### config.mk
export PLATFORM = ihp-sg13g2
export DESIGN_NAME = layer_param_loader_flat
export DESIGN_NICKNAME = d
export VERILOG_FILES = /design/src/rtl/layer_param_loader_pkg.sv /design/src/rtl/layer_param_loader_if.sv /design/src/rtl/layer_param_loader_watchdog.sv /design/src/rtl/layer_param_loader.sv /design/src/flat_wrapper.sv
export SDC_FILE = /design/constraint.sdc
export NUM_CORES = 1
export LEC_CHECK = 0
export BUFFER_PORTS_ARGS = -buffer_cell sg13g2_buf_2
export CORE_MARGIN = 25
export CORE_UTILIZATION = 30
export CTS_CLUSTER_DIAMETER = 100
export DETAILED_ROUTE_END_ITERATION = 7
export GPL_ROUTABILITY_DRIVEN = 1
export PLACE_DENSITY_LB_ADDON = 0.08
export SYNTH_ARGS = -nofsm -noshare
export SYNTH_HDL_FRONTEND = slang
export SYNTH_SLANG_ARGS = --single-unit
### constraint.sdc
create_clock -name clk -period 1.95 [get_ports clk]
set_input_delay 0.2925 -clock clk [delete_from_list [all_inputs] [get_ports clk]]
set_output_delay 0.2925 -clock clk [all_outputs]
set_load 0.02 [all_outputs]
### src/rtl/layer_param_loader_pkg.sv
// -----------------------------------------------------------------------------
// layer_param_loader_pkg
// Shared definitions for the layer parameter loader:
//   - state_t          : loader FSM encoding (3 bits)
//   - TIMEOUT_DEFAULT  : default watchdog limit in cycles
//   - len_entry()      : extracts one entry from the packed per-layer length table
// -----------------------------------------------------------------------------
package layer_param_loader_pkg;

  typedef enum logic [2:0] {
    ST_IDLE  = 3'd0,
    ST_ARM   = 3'd1,
    ST_FETCH = 3'd2,
    ST_WAIT  = 3'd3,
    ST_SEND  = 3'd4,
    ST_DRAIN = 3'd5,
    ST_RUN   = 3'd6,
    ST_ERR   = 3'd7
  } state_t;

  localparam int unsigned TIMEOUT_DEFAULT = 1024;

  // Widest length table the helper accepts; callers zero-extend into it.
  localparam int unsigned LEN_TBL_MAX_W = 1024;

  // Entry k of a packed table whose entries are lw bits wide (entry 0 in the
  // LSBs). Used with constant arguments only, so it folds away at elaboration.
  function automatic logic [31:0] len_entry(input logic [LEN_TBL_MAX_W-1:0] tbl,
                                            input int unsigned               k,
                                            input int unsigned               lw);
    logic [31:0] mask;
    mask      = (lw >= 32) ? '1 : ((32'd1 << lw) - 32'd1);
    len_entry = 32'(tbl >> (k * lw)) & mask;
  endfunction

endpackage

### src/rtl/layer_param_loader_if.sv
// -----------------------------------------------------------------------------
// layer_param_loader_if
// Parameter ROM read port plus the broadcast stb/ack parameter bus.
//   o_rom_en / o_rom_addr : ROM read request (loader -> ROM)
//   i_rom_data            : ROM read data, one cycle after o_rom_en
//   o_data / o_stb        : parameter word and its valid strobe (loader -> layers)
//   i_ack                 : OR of the layers' acknowledges
// The o_/i_ prefixes are from the loader's point of view.
// Modports: master = loader, slave = ROM and layer side.
// -----------------------------------------------------------------------------
interface layer_param_loader_if #(
  parameter int unsigned WW = 128,
  parameter int unsigned AW = 16
);
  logic          o_rom_en;
  logic [AW-1:0] o_rom_addr;
  logic [WW-1:0] i_rom_data;
  logic [WW-1:0] o_data;
  logic          o_stb;
  logic          i_ack;

  modport master (
    output o_rom_en, o_rom_addr, o_data, o_stb,
    input  i_rom_data, i_ack
  );

  modport slave (
    input  o_rom_en, o_rom_addr, o_data, o_stb,
    output i_rom_data, i_ack
  );
endinterface

### src/rtl/layer_param_loader_watchdog.sv
// -----------------------------------------------------------------------------
// layer_param_loader_watchdog
// Cycle counter guarding stalled transfers and layers that never go idle.
//   clk, RSTn : clock, asynchronous active-low reset
//   clr       : restart the count (has priority over en)
//   en        : count this cycle
//   expired   : en is high and this is the TIMEOUT-th counted cycle
// -----------------------------------------------------------------------------
module layer_param_loader_watchdog
  import layer_param_loader_pkg::*;
#(
  parameter int unsigned TIMEOUT = TIMEOUT_DEFAULT
) (
  input  logic clk,
  input  logic RSTn,
  input  logic clr,
  input  logic en,
  output logic expired
);

  localparam int unsigned CW = $clog2(TIMEOUT + 1);

  logic [CW-1:0] cnt_q;

  // The count holds the number of earlier counted cycles, so the TIMEOUT-th
  // one sees TIMEOUT-1 and the owner reacts on that cycle's closing edge.
  assign expired = en && (cnt_q >= CW'(TIMEOUT - 1));

  always_ff @(posedge clk or negedge RSTn) begin
    if (!RSTn) begin
      cnt_q <= '0;
    end else if (clr) begin
      cnt_q <= '0;
    end else if (en && !expired) begin
      cnt_q <= cnt_q + CW'(1);
    end
  end

endmodule

### src/rtl/layer_param_loader.sv
// -----------------------------------------------------------------------------
// layer_param_loader
// Walks layers 0..N_LAYER-1: pulses each layer's load enable, reads that
// layer's parameter words from a synchronous ROM and streams them over the
// shared stb/ack bus, then holds the compute enable high.
//   clk, RSTn      : clock, asynchronous active-low reset
//   i_start        : start (or restart) a load; honoured in IDLE, RUN and ERR
//   i_stop         : leave RUN for IDLE (i_start wins if both are high)
//   o_busy         : loading (every state except IDLE, RUN, ERR)
//   o_done         : one-cycle pulse on entry to RUN
//   o_err          : watchdog timeout, held until the next i_start
//   o_EN_w         : one-hot load-enable pulse to the layer being armed
//   o_EN_c         : compute enable, high in RUN
//   i_layer_busy   : per-layer busy flags
//   bus            : ROM read port and parameter stb/ack bus (master side)
// -----------------------------------------------------------------------------
module layer_param_loader
  import layer_param_loader_pkg::*;
#(
  parameter int unsigned             WW        = 128,
  parameter int unsigned             N_LAYER   = 4,
  parameter int unsigned             AW        = 16,
  parameter int unsigned             LW        = 16,
  parameter logic [N_LAYER*LW-1:0]   LAYER_LEN = {N_LAYER{16'd1}},
  parameter int unsigned             TIMEOUT   = TIMEOUT_DEFAULT
) (
  input  logic               clk,
  input  logic               RSTn,
  input  logic               i_start,
  input  logic               i_stop,
  output logic               o_busy,
  output logic               o_done,
  output logic               o_err,
  output logic [N_LAYER-1:0] o_EN_w,
  output logic               o_EN_c,
  input  logic [N_LAYER-1:0] i_layer_busy,
  layer_param_loader_if.master bus
);

  localparam int unsigned KW = (N_LAYER > 1) ? $clog2(N_LAYER) : 1;
  localparam logic [LEN_TBL_MAX_W-1:0] LEN_TBL = LEN_TBL_MAX_W'(LAYER_LEN);

  // Word count per layer, unpacked once from the packed table.
  logic [LW-1:0] len_tab [N_LAYER];
  for (genvar i = 0; i < N_LAYER; i++) begin : g_len
    assign len_tab[i] = LW'(len_entry(LEN_TBL, i, LW));
  end

  state_t        state_q, state_d;
  logic [KW-1:0] k_q;
  logic [AW-1:0] addr_q;
  logic [LW-1:0] count_q;
  logic [WW-1:0] data_q;
  logic          done_q;
  logic          err_q;
  logic          drain_seen_q;

  logic xfer;
  logic last_word;
  logic last_layer;
  logic restart;
  logic next_layer;
  logic wd_clr;
  logic wd_en;
  logic wd_expired;

  assign xfer       = (state_q == ST_SEND) && bus.i_ack;
  assign last_word  = (count_q == len_tab[k_q] - LW'(1));
  assign last_layer = (k_q == KW'(N_LAYER - 1));

  // NOTE: defaults first, so every path assigns state_d and no latch is inferred.
  always_comb begin
    state_d = state_q;
    case (state_q)
      ST_IDLE:  if (i_start) state_d = ST_ARM;
      ST_ARM:   state_d = ST_FETCH;
      ST_FETCH: state_d = ST_WAIT;
      ST_WAIT:  state_d = ST_SEND;
      ST_SEND: begin
        if (bus.i_ack)       state_d = last_word ? ST_DRAIN : ST_FETCH;
        else if (wd_expired) state_d = ST_ERR;
      end
      ST_DRAIN: begin
        // The layer's busy flag lags the last ack by a cycle, so the first
        // DRAIN cycle never decides.
        if (drain_seen_q && !i_layer_busy[k_q]) state_d = last_layer ? ST_RUN : ST_ARM;
        else if (wd_expired)                     state_d = ST_ERR;
      end
      ST_RUN: begin
        if (i_start)     state_d = ST_ARM;
        else if (i_stop) state_d = ST_IDLE;
      end
      ST_ERR:   if (i_start) state_d = ST_ARM;
      default:  state_d = ST_IDLE;
    endcase
  end

  assign restart    = (state_d == ST_ARM) &&
                      (state_q inside {ST_IDLE, ST_RUN, ST_ERR});
  assign next_layer = (state_q == ST_DRAIN) && (state_d == ST_ARM);

  // Cleared on every transfer and every state change; counts only stalled
  // SEND cycles and DRAIN cycles.
  assign wd_clr = (state_d != state_q) || xfer;
  assign wd_en  = ((state_q == ST_SEND) && !bus.i_ack) || (state_q == ST_DRAIN);

  layer_param_loader_watchdog #(
    .TIMEOUT (TIMEOUT)
  ) u_param_watchdog (
    .clk     (clk),
    .RSTn    (RSTn),
    .clr     (wd_clr),
    .en      (wd_en),
    .expired (wd_expired)
  );

  // NOTE: non-blocking assignments so every register samples pre-edge values.
  always_ff @(posedge clk or negedge RSTn) begin
    if (!RSTn) begin
      state_q      <= ST_IDLE;
      k_q          <= '0;
      addr_q       <= '0;
      count_q      <= '0;
      data_q       <= '0;
      done_q       <= 1'b0;
      err_q        <= 1'b0;
      drain_seen_q <= 1'b0;
    end else begin
      state_q      <= state_d;
      done_q       <= (state_d == ST_RUN) && (state_q != ST_RUN);
      err_q        <= (state_d == ST_ERR);
      drain_seen_q <= (state_q == ST_DRAIN) && (state_d == ST_DRAIN);

      // Layer bases fall out of the running address: it only rewinds on a
      // fresh load, never between layers.
      if (restart)   addr_q <= '0;
      else if (xfer) addr_q <= addr_q + AW'(1);

      if (restart)         k_q <= '0;
      else if (next_layer) k_q <= k_q + KW'(1);

      if (state_q == ST_ARM) count_q <= '0;
      else if (xfer)         count_q <= count_q + LW'(1);

      if (state_q == ST_WAIT) data_q <= bus.i_rom_data;
    end
  end

  assign o_busy         = !(state_q inside {ST_IDLE, ST_RUN, ST_ERR});
  assign o_done         = done_q;
  assign o_err          = err_q;
  assign o_EN_c         = (state_q == ST_RUN);
  assign o_EN_w         = (state_q == ST_ARM) ? (N_LAYER'(1) << k_q) : '0;
  assign bus.o_rom_en   = (state_q == ST_FETCH);
  assign bus.o_rom_addr = addr_q;
  assign bus.o_data     = data_q;
  assign bus.o_stb      = (state_q == ST_SEND);

endmodule

### src/flat_wrapper.sv
// flat-port wrapper written by rule: the top's interface ports become plain ports
module layer_param_loader_flat import layer_param_loader_pkg::*;
#(
  parameter int unsigned             WW        = 128,
  parameter int unsigned             N_LAYER   = 4,
  parameter int unsigned             AW        = 16,
  parameter int unsigned             LW        = 16,
  parameter logic [N_LAYER*LW-1:0]   LAYER_LEN = {N_LAYER{16'd1}},
  parameter int unsigned             TIMEOUT   = TIMEOUT_DEFAULT
)
  (clk, RSTn, i_start, i_stop, o_busy, o_done, o_err, o_EN_w, o_EN_c, i_layer_busy, bus_o_rom_en, bus_o_rom_addr, bus_o_data, bus_o_stb, bus_i_rom_data, bus_i_ack);
  layer_param_loader_if #(.WW(WW), .AW(AW)) bus_i ();
  input  logic clk;
  input  logic RSTn;
  input  logic i_start;
  input  logic i_stop;
  output logic o_busy;
  output logic o_done;
  output logic o_err;
  output logic [N_LAYER-1:0] o_EN_w;
  output logic o_EN_c;
  input  logic [N_LAYER-1:0] i_layer_busy;
  output wire logic [$bits(bus_i.o_rom_en)-1:0] bus_o_rom_en;
  output wire logic [$bits(bus_i.o_rom_addr)-1:0] bus_o_rom_addr;
  output wire logic [$bits(bus_i.o_data)-1:0] bus_o_data;
  output wire logic [$bits(bus_i.o_stb)-1:0] bus_o_stb;
  input wire logic [$bits(bus_i.i_rom_data)-1:0] bus_i_rom_data;
  input wire logic [$bits(bus_i.i_ack)-1:0] bus_i_ack;
  assign bus_o_rom_en = bus_i.o_rom_en;
  assign bus_o_rom_addr = bus_i.o_rom_addr;
  assign bus_o_data = bus_i.o_data;
  assign bus_o_stb = bus_i.o_stb;
  assign bus_i.i_rom_data = bus_i_rom_data;
  assign bus_i.i_ack = bus_i_ack;
  layer_param_loader #(.WW(WW), .N_LAYER(N_LAYER), .AW(AW), .LW(LW), .LAYER_LEN(LAYER_LEN), .TIMEOUT(TIMEOUT)) u_core (.clk(clk), .RSTn(RSTn), .i_start(i_start), .i_stop(i_stop), .o_busy(o_busy), .o_done(o_done), .o_err(o_err), .o_EN_w(o_EN_w), .o_EN_c(o_EN_c), .i_layer_busy(i_layer_busy), .bus(bus_i));
endmodule
# == Word level (Yosys, flattened, before mapping) ==
# Index checks and enable logic that the tools add are counted.
# op_classes
n_reduce_logical,22
bitwise,1
eq_ne,15
n_shift,1
muxes,23
n_lt_le_gt_ge,3
addsub,5
# op_table
cell,count
$mux W16,6
$add A16 B1 Y16 const B,2
$bmux W16 S2,1
$mux W3,8
$mux W11,2
$eq A3 B3 Y1 const B,7
$pmux W3 S7,1
$eq A16 B16 Y1,1
$sub A16 B1 Y16 const B,1
$add A11 B1 Y11 const B,1
$ge A11 B10 Y1 const B,1
$logic_and A1 B1 Y1,9
$reduce_bool A2 Y1,4
$eq A3 B1 Y1 const B,2
$eq A3 B2 Y1 const B,2
$logic_not A1 Y1,4
$mux W2,2
$mux W4,1
$shl A1 B2 Y4 const A,1
$ge A3 B3 Y1 const B,1
$logic_not A3 Y1,1
$lt A2 B3 Y1 const B,1
$ne A3 B3 Y1,1
$ne A3 B3 Y1 const B,1
other kinds (8),9
# word_totals
register_bits,179
word_cells,79
inputBits,137

# == Logic depth before layout (Yosys ltp) ==
# Gate-level depths: netlist (run 1).
# logic_depth
word_depth,13
depth_mapped,9
mapped_depth_nobuf,6

# == Cells and area by module ==
# From an unflattened synthesis (run 1), not the netlist that was laid out.
# unflattened
cells_unflattened,582
area_unflattened_um2,13805.7
# modules_own_cells
module,area_per_inst_um2,seq_area_each_um2,cells_per_inst,instances
layer_param_loader,12782.4,8230.1,519,1
layer_param_loader_watchdog,1023.3,538.9,63,1

# == Worst setup path before layout (run 1) ==
# Ideal clock, no wire load.
# synth_timing
path_kind,flip-flop to flip-flop
start,register u_core.state_q[2]
end,"register u_core.addr_q[15], in the netlist u_core.bus.o_rom_addr[15]"
path_slack_ns,0.665
stages_incl_launch_ff,8
required_time_ns,1.830
t_arrival_ns,1.165
cell_sequence,dfrbpq_1 buf_8 nor2b_2 nand4_1 nor4_2 nand4_1 xor2_1 nor2_2
# synth_between
elab_chain_cells,10
word_cells_on_any_way,25
# synth_lines
item,line_no,rtl
"start, declared",layer_param_loader.sv:49,"state_t state_q, state_d;"
"start signal, assigned",layer_param_loader.sv:129,state_q <= state_d;
$eq A3 B3 Y1,"layer_param_loader.sv:67, layer_param_loader.sv:74, layer_param_loader.sv:105",
$logic_and A1 B1 Y1,layer_param_loader.sv:105,assign wd_en = ((state_q == ST_SEND) && !bus.i_ack) || (state_q == ST_DRAIN);
$logic_or A1 B1 Y1,layer_param_loader.sv:105,
$logic_and A1 B1 Y1,layer_param_loader_watchdog.sv:27,assign expired = en && (cnt_q >= CW'(TIMEOUT - 1));
$mux W3,"layer_param_loader.sv:81, layer_param_loader.sv:87",
"$mux W3, on equally long branches","layer_param_loader.sv:80, layer_param_loader.sv:86",
$pmux W3 S7,layer_param_loader.sv:74,case (state_q)
$eq A3 B1 Y1,layer_param_loader.sv:98,assign restart = (state_d == ST_ARM) &&
$logic_and A1 B1 Y1,layer_param_loader.sv:98,
$mux W16 or $reduce_bool A2 Y1 (tied branches),-,
"end signal, assigned",layer_param_loader.sv:137,else if (xfer) addr_q <= addr_q + AW'(1);
"end, declared",layer_param_loader.sv:51,logic [AW-1:0] addr_q;
# Several ways; a longest one is shown, not always the timed one.
# A chain may end at the register's enable or synchronous reset.

# == Worst setup path after layout (run 1) ==
# layout_timing
start,register u_core.state_q[0]
end,output port o_EN_w[0]
# layout_between
elab_chain_cells,2
# layout_lines
item,line_no,rtl
$eq A3 B1 Y1,layer_param_loader.sv:153,assign o_EN_w = (state_q == ST_ARM) ? (N_LAYER'(1) << k_q) : '0;
$mux W4,layer_param_loader.sv:153,
"end, declared",flat_wrapper.sv:20,output logic [N_LAYER-1:0] o_EN_w;
# Every way passes these cells.

==> flow_metrics.py, run 1 <==
metrics = {
    "drt": {
        "dr.pass1.iters": 4,
        "wl_per_cell_microns": 37.0,
        "drc": 0,
        "viasPerCell": 5.84,
        "vias": 5652,
        "ant_nets": 0,
        "drt_wl_total_microns": 35800,
        "drt_iter0_drc": 258,
    },
    "worst_setup_path": {
        "critical_path_class": "flip-flop to output pin",
        "crit-reg2reg-launch": "u_core.state_q[2]",
        "critPathMostFrequentCell": "buf_2",
        "required_ps": 1660,
        "cpMaxStageDelayCell": "dfrbpq_1",
        "crit_chain": "buf_2 > nor2b_1 > nand2_1 > nor3_1 > buf_2",
        "rrSetupSlack_ps": 310,
        "max_stage_delay_ps": 250,
        "arrival_ps": 1410,
        "worstReg2RegEnd": "u_core.bus.o_rom_addr[4]",
        "crit_family": "simple AND/OR/NAND/NOR gates",
        "worst_setup_path_end_kind": "output pin",
        "crit_buf_inv": 2,
        "cp_max_fo": 8,
        "critPathLaunchType": "flip-flop",
        "r2r_cells": 8,
    },
    "yosys": {
        "synth_seq_cells": 179,
        "synthesis.instances": 578,
        "syn-cell-area_sq_mm": 0.0137,
        "yosysSeqAreaShare_pct": 63.9,
        "synth_top_cells_by_area": "dfrbpq_1, mux2_1, nor2_1",
        "synth_top_area_share_pct": 63.9,
        "synth_top_area_cell": "dfrbpq_1",
        "synth.distinct_cells": 31,
        "synth_nets": 715,
        "syn_avg_cell_area_sq_um": 23.7,
        "yosys_warnings": 1,
    },
    "cts": {
        "postCtsSetupBuffers": 0,
        "clkTransAtPathRegs_ps": 30,
        "postCtsHoldBufs": 0,
        "post_cts_resized": 0,
        "ctsRootBufferMaster": "buf_8",
        "h-tree-depth": 5,
        "cts_tree": "done",
        "clock-sinks": 179,
        "cts_made_buffers": 49,
        "clock_latency_ps": 370,
        "clockBufferDepth": 3,
    },
    "sta": {
        "drv_slew": 0,
        "worst_slew_pin_slew_ps": 418,
        "layout_worst_path_cycle_share_pct": 87.3,
        "hold_violations": 0,
        "rsz0062_at_grt": "false",
        "drv_fanout": 1,
        "worst_hold_slack_ps": 110,
        "finClkSkew_ps": 4.08,
        "finalSetupTns_ps": 0,
        "max_freq_mhz": 588,
        "finalSetupViolCount": 0,
        "slew_headroom_pct": 83.3,
        "layout_min_cycle_time_ps": 1700,
    },
    "grt": {
        "grt_pass1_vias": 6146,
        "grt_pass1_wl_microns": 50600,
        "grt_usage_pct": 6.64,
        "antenna_found_initial": 0,
        "gr-total-overflow": 0,
        "grt_max_degree": 17,
    },
    "placement": {
        "gp_congestion": 0.613,
        "io_buffer_count": 290,
        "dp_hpwl_microns": 29000,
    },
    "die": {
        "die_w_microns": 264,
        "core-area_sq_mm": 0.0451,
        "io_pins": 291,
        "fp-row-count": 56,
        "die_area_sq_mm": 0.0696,
        "taps": 0,
        "die_y_microns": 264,
        "initial_utilization_pct": 30.4,
    },
    "hold_path": {
        "holdPathEnd": "u_core.bus.o_data[83]",
        "min_from": "bus_i_rom_data[83]",
        "hold_depth": 2,
        "min_path_type": "primary input to flip-flop",
    },
    "status": {
        "outcome": "complete, but fails checks",
        "violations": "max-fanout violations",
    },
    "final_layout": {
        "final_util_pct": 40.3,
        "fill_cells": 2727,
        "antenna_cells": 0,
        "drive_above_1_share_pct": 36.5,
        "fin_nets": 1093,
        "area_delta_synth_final_pct": 32.5,
    },
    "power_and_ir_drop": {
        "p_leak_nw": 1810,
        "vdd_drop_max_uv": 9750,
        "p_total_w": 0.0155,
        "power_density_mw_per_mm2": 854,
    },
    "job": {
        "maxCapViolations": 0,
    },
}
## registers in the layout (all words and copies together), names as in the netlist
name	cells
u_core.k_q	2
u_core.u_param_watchdog.cnt_q	11
u_core.o_done	1
u_core.state_q	3
u_core.bus.o_data	128
u_core.o_err	1
u_core.bus.o_rom_addr	16
u_core.count_q	16
u_core.drain_seen_q	1
## worst register-to-register path: stages (launching register included)
cell	delay, ps
dfrbpq_1	200
buf_1	140
buf_1	160
nand2b_1	100
and2_1	90
a221oi_1	370
nor2_2	180
buf_1	180
nor2_1	90
## Yosys cell counts, drive strengths merged
library cell  instances
and4                  1
nand3b                1
xor2                 25
dfrbpq              179
and2                 10
or4                   1
mux2                132
nand2b                5
or2                   2
nand2                26
xnor2                11
or3                   1
nor3                 11
nor2b                 3
o21ai                 6
a22oi                 1
buf                  29
a21oi                14
nor2                 54
nand3                21
a21o                  3
nand4                10
a221oi                2
nor4                 10
and3                  8
inv                  12
## cell families after synthesis
logic type                count (synthesis)  synth area share [%]
DFF                                     179                  63.9
xor gates and xnor gates                 36                  3.81
buffers and inverters                    41                  2.26
and+or+nand+nor                         164                  10.6
muxes                                   132                  17.5
AOI/OAI and AO/OA                        26                  1.89
## area by class of cell
cell class | instances | area (sq um) | share of cell area [%]
Sequential cell | 179 | 8770 | 48.2
Multi-Input combinational cell | 358 | 4640 | 25.5
Timing Repair Buffer | 356 | 3130 | 17.2
Clock buffer | 49 | 1500 | 8.28
Clock inverter | 13 | 70.8 | 0.389
Inverter | 12 | 65.3 | 0.359
## cells in the final DEF (no fill, tap or decap), types with 10 or more instances in the layout
master	instances
nor3_1	11
nand4_1	10
nand3_1	21
xor2_1	25
a21oi_1	14
and2_1	10
buf_2	298
buf_8	33
buf_1	57
buf_16	16
dfrbpq_1	179
nor2_1	52
nand2_1	26
xnor2_1	11
inv_1	25
mux2_1	132
## layer usage
metal,track usage (%),wire [microns],vias to the layer above
Metal5,0,4,-
Metal4,0.0748,317,2
Metal3,11.1,16800,52
Metal2,15.9,18600,2685
Metal1,-,-,2913
## power by group
part           switching [W]  internal [W]
clock network        0.00121       0.00245
logic                0.00229       0.00205
registers           0.000557       0.00696
total                0.00405        0.0115
## per-stage QoR
step	worst slack, ps	cell area (sq um)	std cells
final	248	18200	967
after global routing	134	18200	967
after CTS	215	18200	967
after detailed placement	323	16600	905
after global placement	372	16600	905
after floorplan	665	13700	578
## worst max-delay path by stage
| stage | start | to | slack (ps) | cells past startpoint |
|---|---|---|---|---|
| finish | u_core.state_q[0] | o_EN_w[0] | 250 | 5 |
| global route | u_core.state_q[0] | o_EN_w[0] | 130 | 5 |
| CTS | u_core.state_q[0] | o_EN_w[1] | 220 | 5 |
| detailed placement | u_core.state_q[2] | u_core.bus.o_rom_addr[7] | 320 | 8 |
| global placement | u_core.k_q[1] | u_core.bus.o_rom_addr[7] | 370 | 7 |
| floorplan | u_core.state_q[2] | u_core.bus.o_rom_addr[15] | 660 | 7 |
Power figures use the tool's default switching activity.
==> run 2: changes to the inputs <==
REMOVE_ABC_BUFFERS = 1   (was not set)
==> flow_metrics.py, run 2 (synthesis gave the netlist of run 1 again) <==
metrics = {
    "drt": {
        "vias": 5575,
        "viasPerCell": 5.73,
        "ant_nets": 0,
        "drt_wl_total_microns": 35200,
        "wl_per_cell_microns": 36.2,
        "drc": 0,
        "dr.pass1.iters": 4,
        "wl_metal3_microns": 17500,
        "metal2Wirelength_microns": 17400,
        "maxUsedRoutingLayer": "Metal4",
        "metal4_length_microns": 287,
        "drt_iter0_drc": 198,
    },
    "power_and_ir_drop": {
        "p_total_w": 0.0154,
        "vdd_drop_max_uv": 6730,
        "power_density_mw_per_mm2": 847,
        "p_leak_nw": 1800,
    },
    "sta": {
        "drv_fanout": 1,
        "worst_slew_pin_slew_ps": 538,
        "max_freq_mhz": 586,
        "layout_worst_path_cycle_share_pct": 87.5,
        "rsz0062_at_grt": "false",
        "drv_slew": 0,
        "finalSetupViolCount": 0,
        "finalSetupTns_ps": 0,
        "hold_violations": 0,
        "finClkSkew_ps": 5.80,
        "slew_headroom_pct": 78.5,
        "layout_min_cycle_time_ps": 1710,
    },
    "job": {
        "maxCapViolations": 0,
    },
    "die": {
        "die_w_microns": 264,
        "core-area_sq_mm": 0.0451,
        "io_pins": 291,
        "initial_utilization_pct": 30.4,
        "taps": 0,
        "fp-row-count": 56,
        "die_area_sq_mm": 0.0696,
        "die_y_microns": 264,
    },
    "worst_setup_path": {
        "cpMaxStageDelayCell": "dfrbpq_1",
        "worst_setup_path_end_kind": "output pin",
        "crit_buf_inv": 2,
        "max_stage_delay_ps": 230,
        "critPathLaunchType": "flip-flop",
        "arrival_ps": 1410,
        "critical_path_class": "flip-flop to output pin",
        "crit_chain": "buf_1 > nor2b_1 > nand2_1 > nor3_1 > buf_2",
        "required_ps": 1660,
        "crit_family": "simple AND/OR/NAND/NOR gates",
        "cp_max_fo": 6,
    },
    "placement": {
        "dp_cells": 911,
        "io_buffer_count": 290,
        "gp_congestion": 0.614,
        "dp_hpwl_microns": 29000,
    },
    "cts": {
        "post_cts_resized": 0,
        "cts_tree": "done",
        "clock_latency_ps": 370,
        "cts_made_buffers": 49,
        "clkTransAtPathRegs_ps": 30,
        "clockBufferDepth": 3,
        "clock-sinks": 179,
        "postCtsSetupBuffers": 0,
        "postCtsHoldBufs": 0,
        "h-tree-depth": 5,
        "ctsRootBufferMaster": "buf_8",
    },
    "grt": {
        "grt_pass1_wl_microns": 50100,
        "gr-total-overflow": 0,
        "grt_max_degree": 17,
        "grt_pass1_vias": 6475,
        "antenna_found_initial": 0,
        "grt_usage_pct": 6.59,
    },
    "final_layout": {
        "layout_commonest_cell": "buf_2",
        "fill_cells": 2752,
        "largest_register_ffs": 128,
        "fin_nets": 1099,
        "antenna_cells": 0,
        "fin_cells": 973,
        "area_delta_synth_final_pct": 32.9,
        "drive_above_1_share_pct": 36.3,
        "most-common-layout-cells": "buf_2, dfrbpq_1, mux2_1",
        "final_util_pct": 40.4,
    },
    "status": {
        "outcome": "complete, but fails checks",
        "violations": "max-fanout violations",
    },
    "hold_path": {
        "min_path_type": "primary input to flip-flop",
    },
}
==> run 2: cell count changes in the layout (fill, tap and decap cells not counted), sizes merged <==
cell,previous run,this run
buf,405,411
==> run 2: worst paths after layout <==
path	from	to	slack, ps	cells after the start
max	u_core.state_q[0]	o_EN_w[0]	240	5
min	bus_i_rom_data[80]	u_core.bus.o_data[80]	110	2
max reg2reg	u_core.state_q[1]	u_core.bus.o_data[68]	380	6
min reg2reg	u_core.u_param_watchdog.cnt_q[9]	u_core.u_param_watchdog.cnt_q[9]	300	2
max in group asynchronous	RSTn	u_core.bus.o_data[35]	1150	4
min in group asynchronous	RSTn	u_core.bus.o_data[82]	340	2
==> run 2: per-layer routing <==
layer / vias up / global-route usage (%)
Metal4: 0 / 0
Metal5: - / 0
Metal3: 54 / 11.9
Metal2: 2598 / 14.7
Metal1: 2923 / -
==> run 2: cell type report <==
class	instances	area, sq um	area share [%]
flip-flops and latches	179	8770	48.1
multi-input cells	358	4640	25.4
repair buffers	362	3180	17.5
clock buffers	49	1500	8.25
clock inverters	13	70.8	0.388
inverters	12	65.3	0.358
==> run 2: metrics by stage <==
stage | setup WS [ps] | hold WS [ps] | cell area (sq um)
after global routing | 101 | 67.0 | 18200
after global placement | 362 | 284 | 16600
after CTS | 218 | 77.2 | 18200
after floorplan | -3100 | 269 | 13500
after detailed placement | 345 | 284 | 16700
final | 243 | 110 | 18200
==> run 2: power breakdown <==
part | internal [W] | switching, W | total, W
Sequential | 0.00696 | 0.000548 | 0.00751
Clock | 0.00245 | 0.00118 | 0.00364
Combinational | 0.00206 | 0.00224 | 0.00430
==> run 3: changes to the inputs <==
BUFFER_PORTS_ARGS = not set   (was -buffer_cell sg13g2_buf_2)
DONT_BUFFER_PORTS = 1   (was not set)
==> flow_metrics.py, run 3 (synthesis gave the netlist of run 1 again) <==
metrics = {
    "grt": {
        "grt_pass1_wl_microns": 44800,
        "grtUsagemetal4_pct": 0,
        "grt_pass1_vias": 5032,
        "antenna_found_initial": 0,
        "gr-total-overflow": 0,
        "busiest_layer": "Metal2",
        "grt_use_metal3_pct": 11.1,
        "grt_usage_pct": 6.05,
        "grt_max_degree": 180,
        "metal2_usage_pct": 13.2,
    },
    "sta": {
        "max_freq_mhz": 588,
        "hold_violations": 0,
        "finClkSkew_ps": 5.93,
        "rsz0062_at_grt": "false",
        "drv_fanout": 1,
        "layout_worst_path_cycle_share_pct": 87.2,
        "slew_headroom_pct": 83.9,
        "worst_slew_pin_slew_ps": 404,
        "drv_slew": 0,
        "finalSetupViolCount": 0,
        "layout_min_cycle_time_ps": 1700,
    },
    "cts": {
        "post_cts_resized": 0,
        "postCtsHoldBufs": 0,
        "clock-sinks": 179,
        "clock_latency_ps": 370,
        "clkTransAtPathRegs_ps": 30,
        "cts_made_buffers": 49,
        "ctsRootBufferMaster": "buf_8",
        "cts_tree": "done",
        "h-tree-depth": 5,
        "postCtsSetupBuffers": 0,
        "clockBufferDepth": 3,
    },
    "power_and_ir_drop": {
        "p_leak_nw": 1970,
        "p_total_w": 0.0145,
        "vdd_drop_max_uv": 5560,
        "power_density_mw_per_mm2": 942,
    },
    "die": {
        "taps": 0,
        "die_area_sq_mm": 0.0696,
        "initial_utilization_pct": 30.4,
        "die_y_microns": 264,
        "die_w_microns": 264,
        "fp-row-count": 56,
        "io_pins": 291,
        "core-area_sq_mm": 0.0451,
    },
    "final_layout": {
        "drive_above_1_share_pct": 9.43,
        "layout_commonest_cell": "dfrbpq_1",
        "fin_nets": 773,
        "final_util_pct": 34.0,
        "largest_register_ffs": 128,
        "antenna_cells": 0,
        "fin_cells": 647,
        "most-common-layout-cells": "dfrbpq_1, mux2_1, nor2_1",
        "area_delta_synth_final_pct": 11.9,
    },
    "drt": {
        "dr.pass1.iters": 4,
        "drt_iter0_drc": 189,
        "viasPerCell": 7.01,
        "drc": 0,
        "wl_per_cell_microns": 49.8,
        "drt_wl_total_microns": 32200,
        "ant_nets": 0,
        "vias": 4534,
    },
    "placement": {
        "dp_cells": 584,
        "gp_congestion": 0.596,
        "dp_hpwl_microns": 25000,
        "io_buffer_count": 0,
    },
    "status": {
        "violations": "max-fanout violations",
        "outcome": "complete, but fails checks",
    },
    "worst_setup_path": {
        "cp_max_fo": 8,
        "required_ps": 1660,
        "worst_setup_path_end_kind": "output pin",
        "rrSetupSlack_ps": 360,
        "arrival_ps": 1410,
        "critical_path_class": "flip-flop to output pin",
        "critPathLaunchType": "flip-flop",
    },
    "hold_path": {
        "min_path_type": "primary input to asynchronous set/reset pin",
    },
    "job": {
        "maxCapViolations": 0,
    },
}
-- run 3: changes by cell type in the layout (fill, tap and decap cells not counted), sizes merged --
cell / delta
buf: -327
dlygate4sd3: +1
-- run 3: path summary, 6_finish.rpt --
path	cells past startpoint	to	startpoint
worst min-delay path	0	u_core.bus.o_data[67]	RSTn
worst max register to register	6	u_core.bus.o_rom_addr[15]	u_core.state_q[2]
worst min register to register	2	u_core.u_param_watchdog.cnt_q[9]	u_core.u_param_watchdog.cnt_q[9]
max in group asynchronous	0	u_core.state_q[0]	RSTn
worst max-delay path	4	o_EN_w[3]	u_core.state_q[1]
min in group clk	1	u_core.bus.o_data[75]	bus_i_rom_data[75]
-- run 3: metrics by stage --
| stage | setup TNS [ps] | setup WS (ps) | area (sq um) | hold slack (ps) |
|---|---|---|---|---|
| after CTS | 0 | 220 | 15300 | 8.80 |
| after global placement | 0 | 422 | 13800 | 283 |
| after detailed placement | 0 | 400 | 13800 | 291 |
| final | 0 | 249 | 15300 | 38.5 |
| after floorplan | -390500 | -3100 | 13500 | 269 |
| after global routing | 0 | 91.0 | 15300 | 5.75 |
-- run 3: critical path, stage by stage, from the launching register on --
cell and delay, ps:
dfrbpq_1 240, nand2b_1 130, nor2_1 310, nand2_1 150, nor2_1 220
-- run 3: cell type report --
cell class	count	area (sq um)
Inverter	12	65.3
Clock inverter	13	70.8
Fill cell	2770	29800
Multi-Input combinational cell	358	4640
Clock buffer	49	1500
Sequential cell	179	8770
Timing Repair Buffer	36	303
-- run 3: where the power goes --
part	internal [W]	switching [W]	total [W]
clock network	0.00245	0.00122	0.00367
registers	0.00698	0.00165	0.00863
logic	0.00129	0.000861	0.00215
-- run 3: per-layer routing --
layer	up-vias	share of wire, %	wire length [microns]
Metal2	2220	48	15600
Metal1	2271	-	-
Metal4	0	0.51	164
Metal3	43	51	16500
Metal5	-	0	0
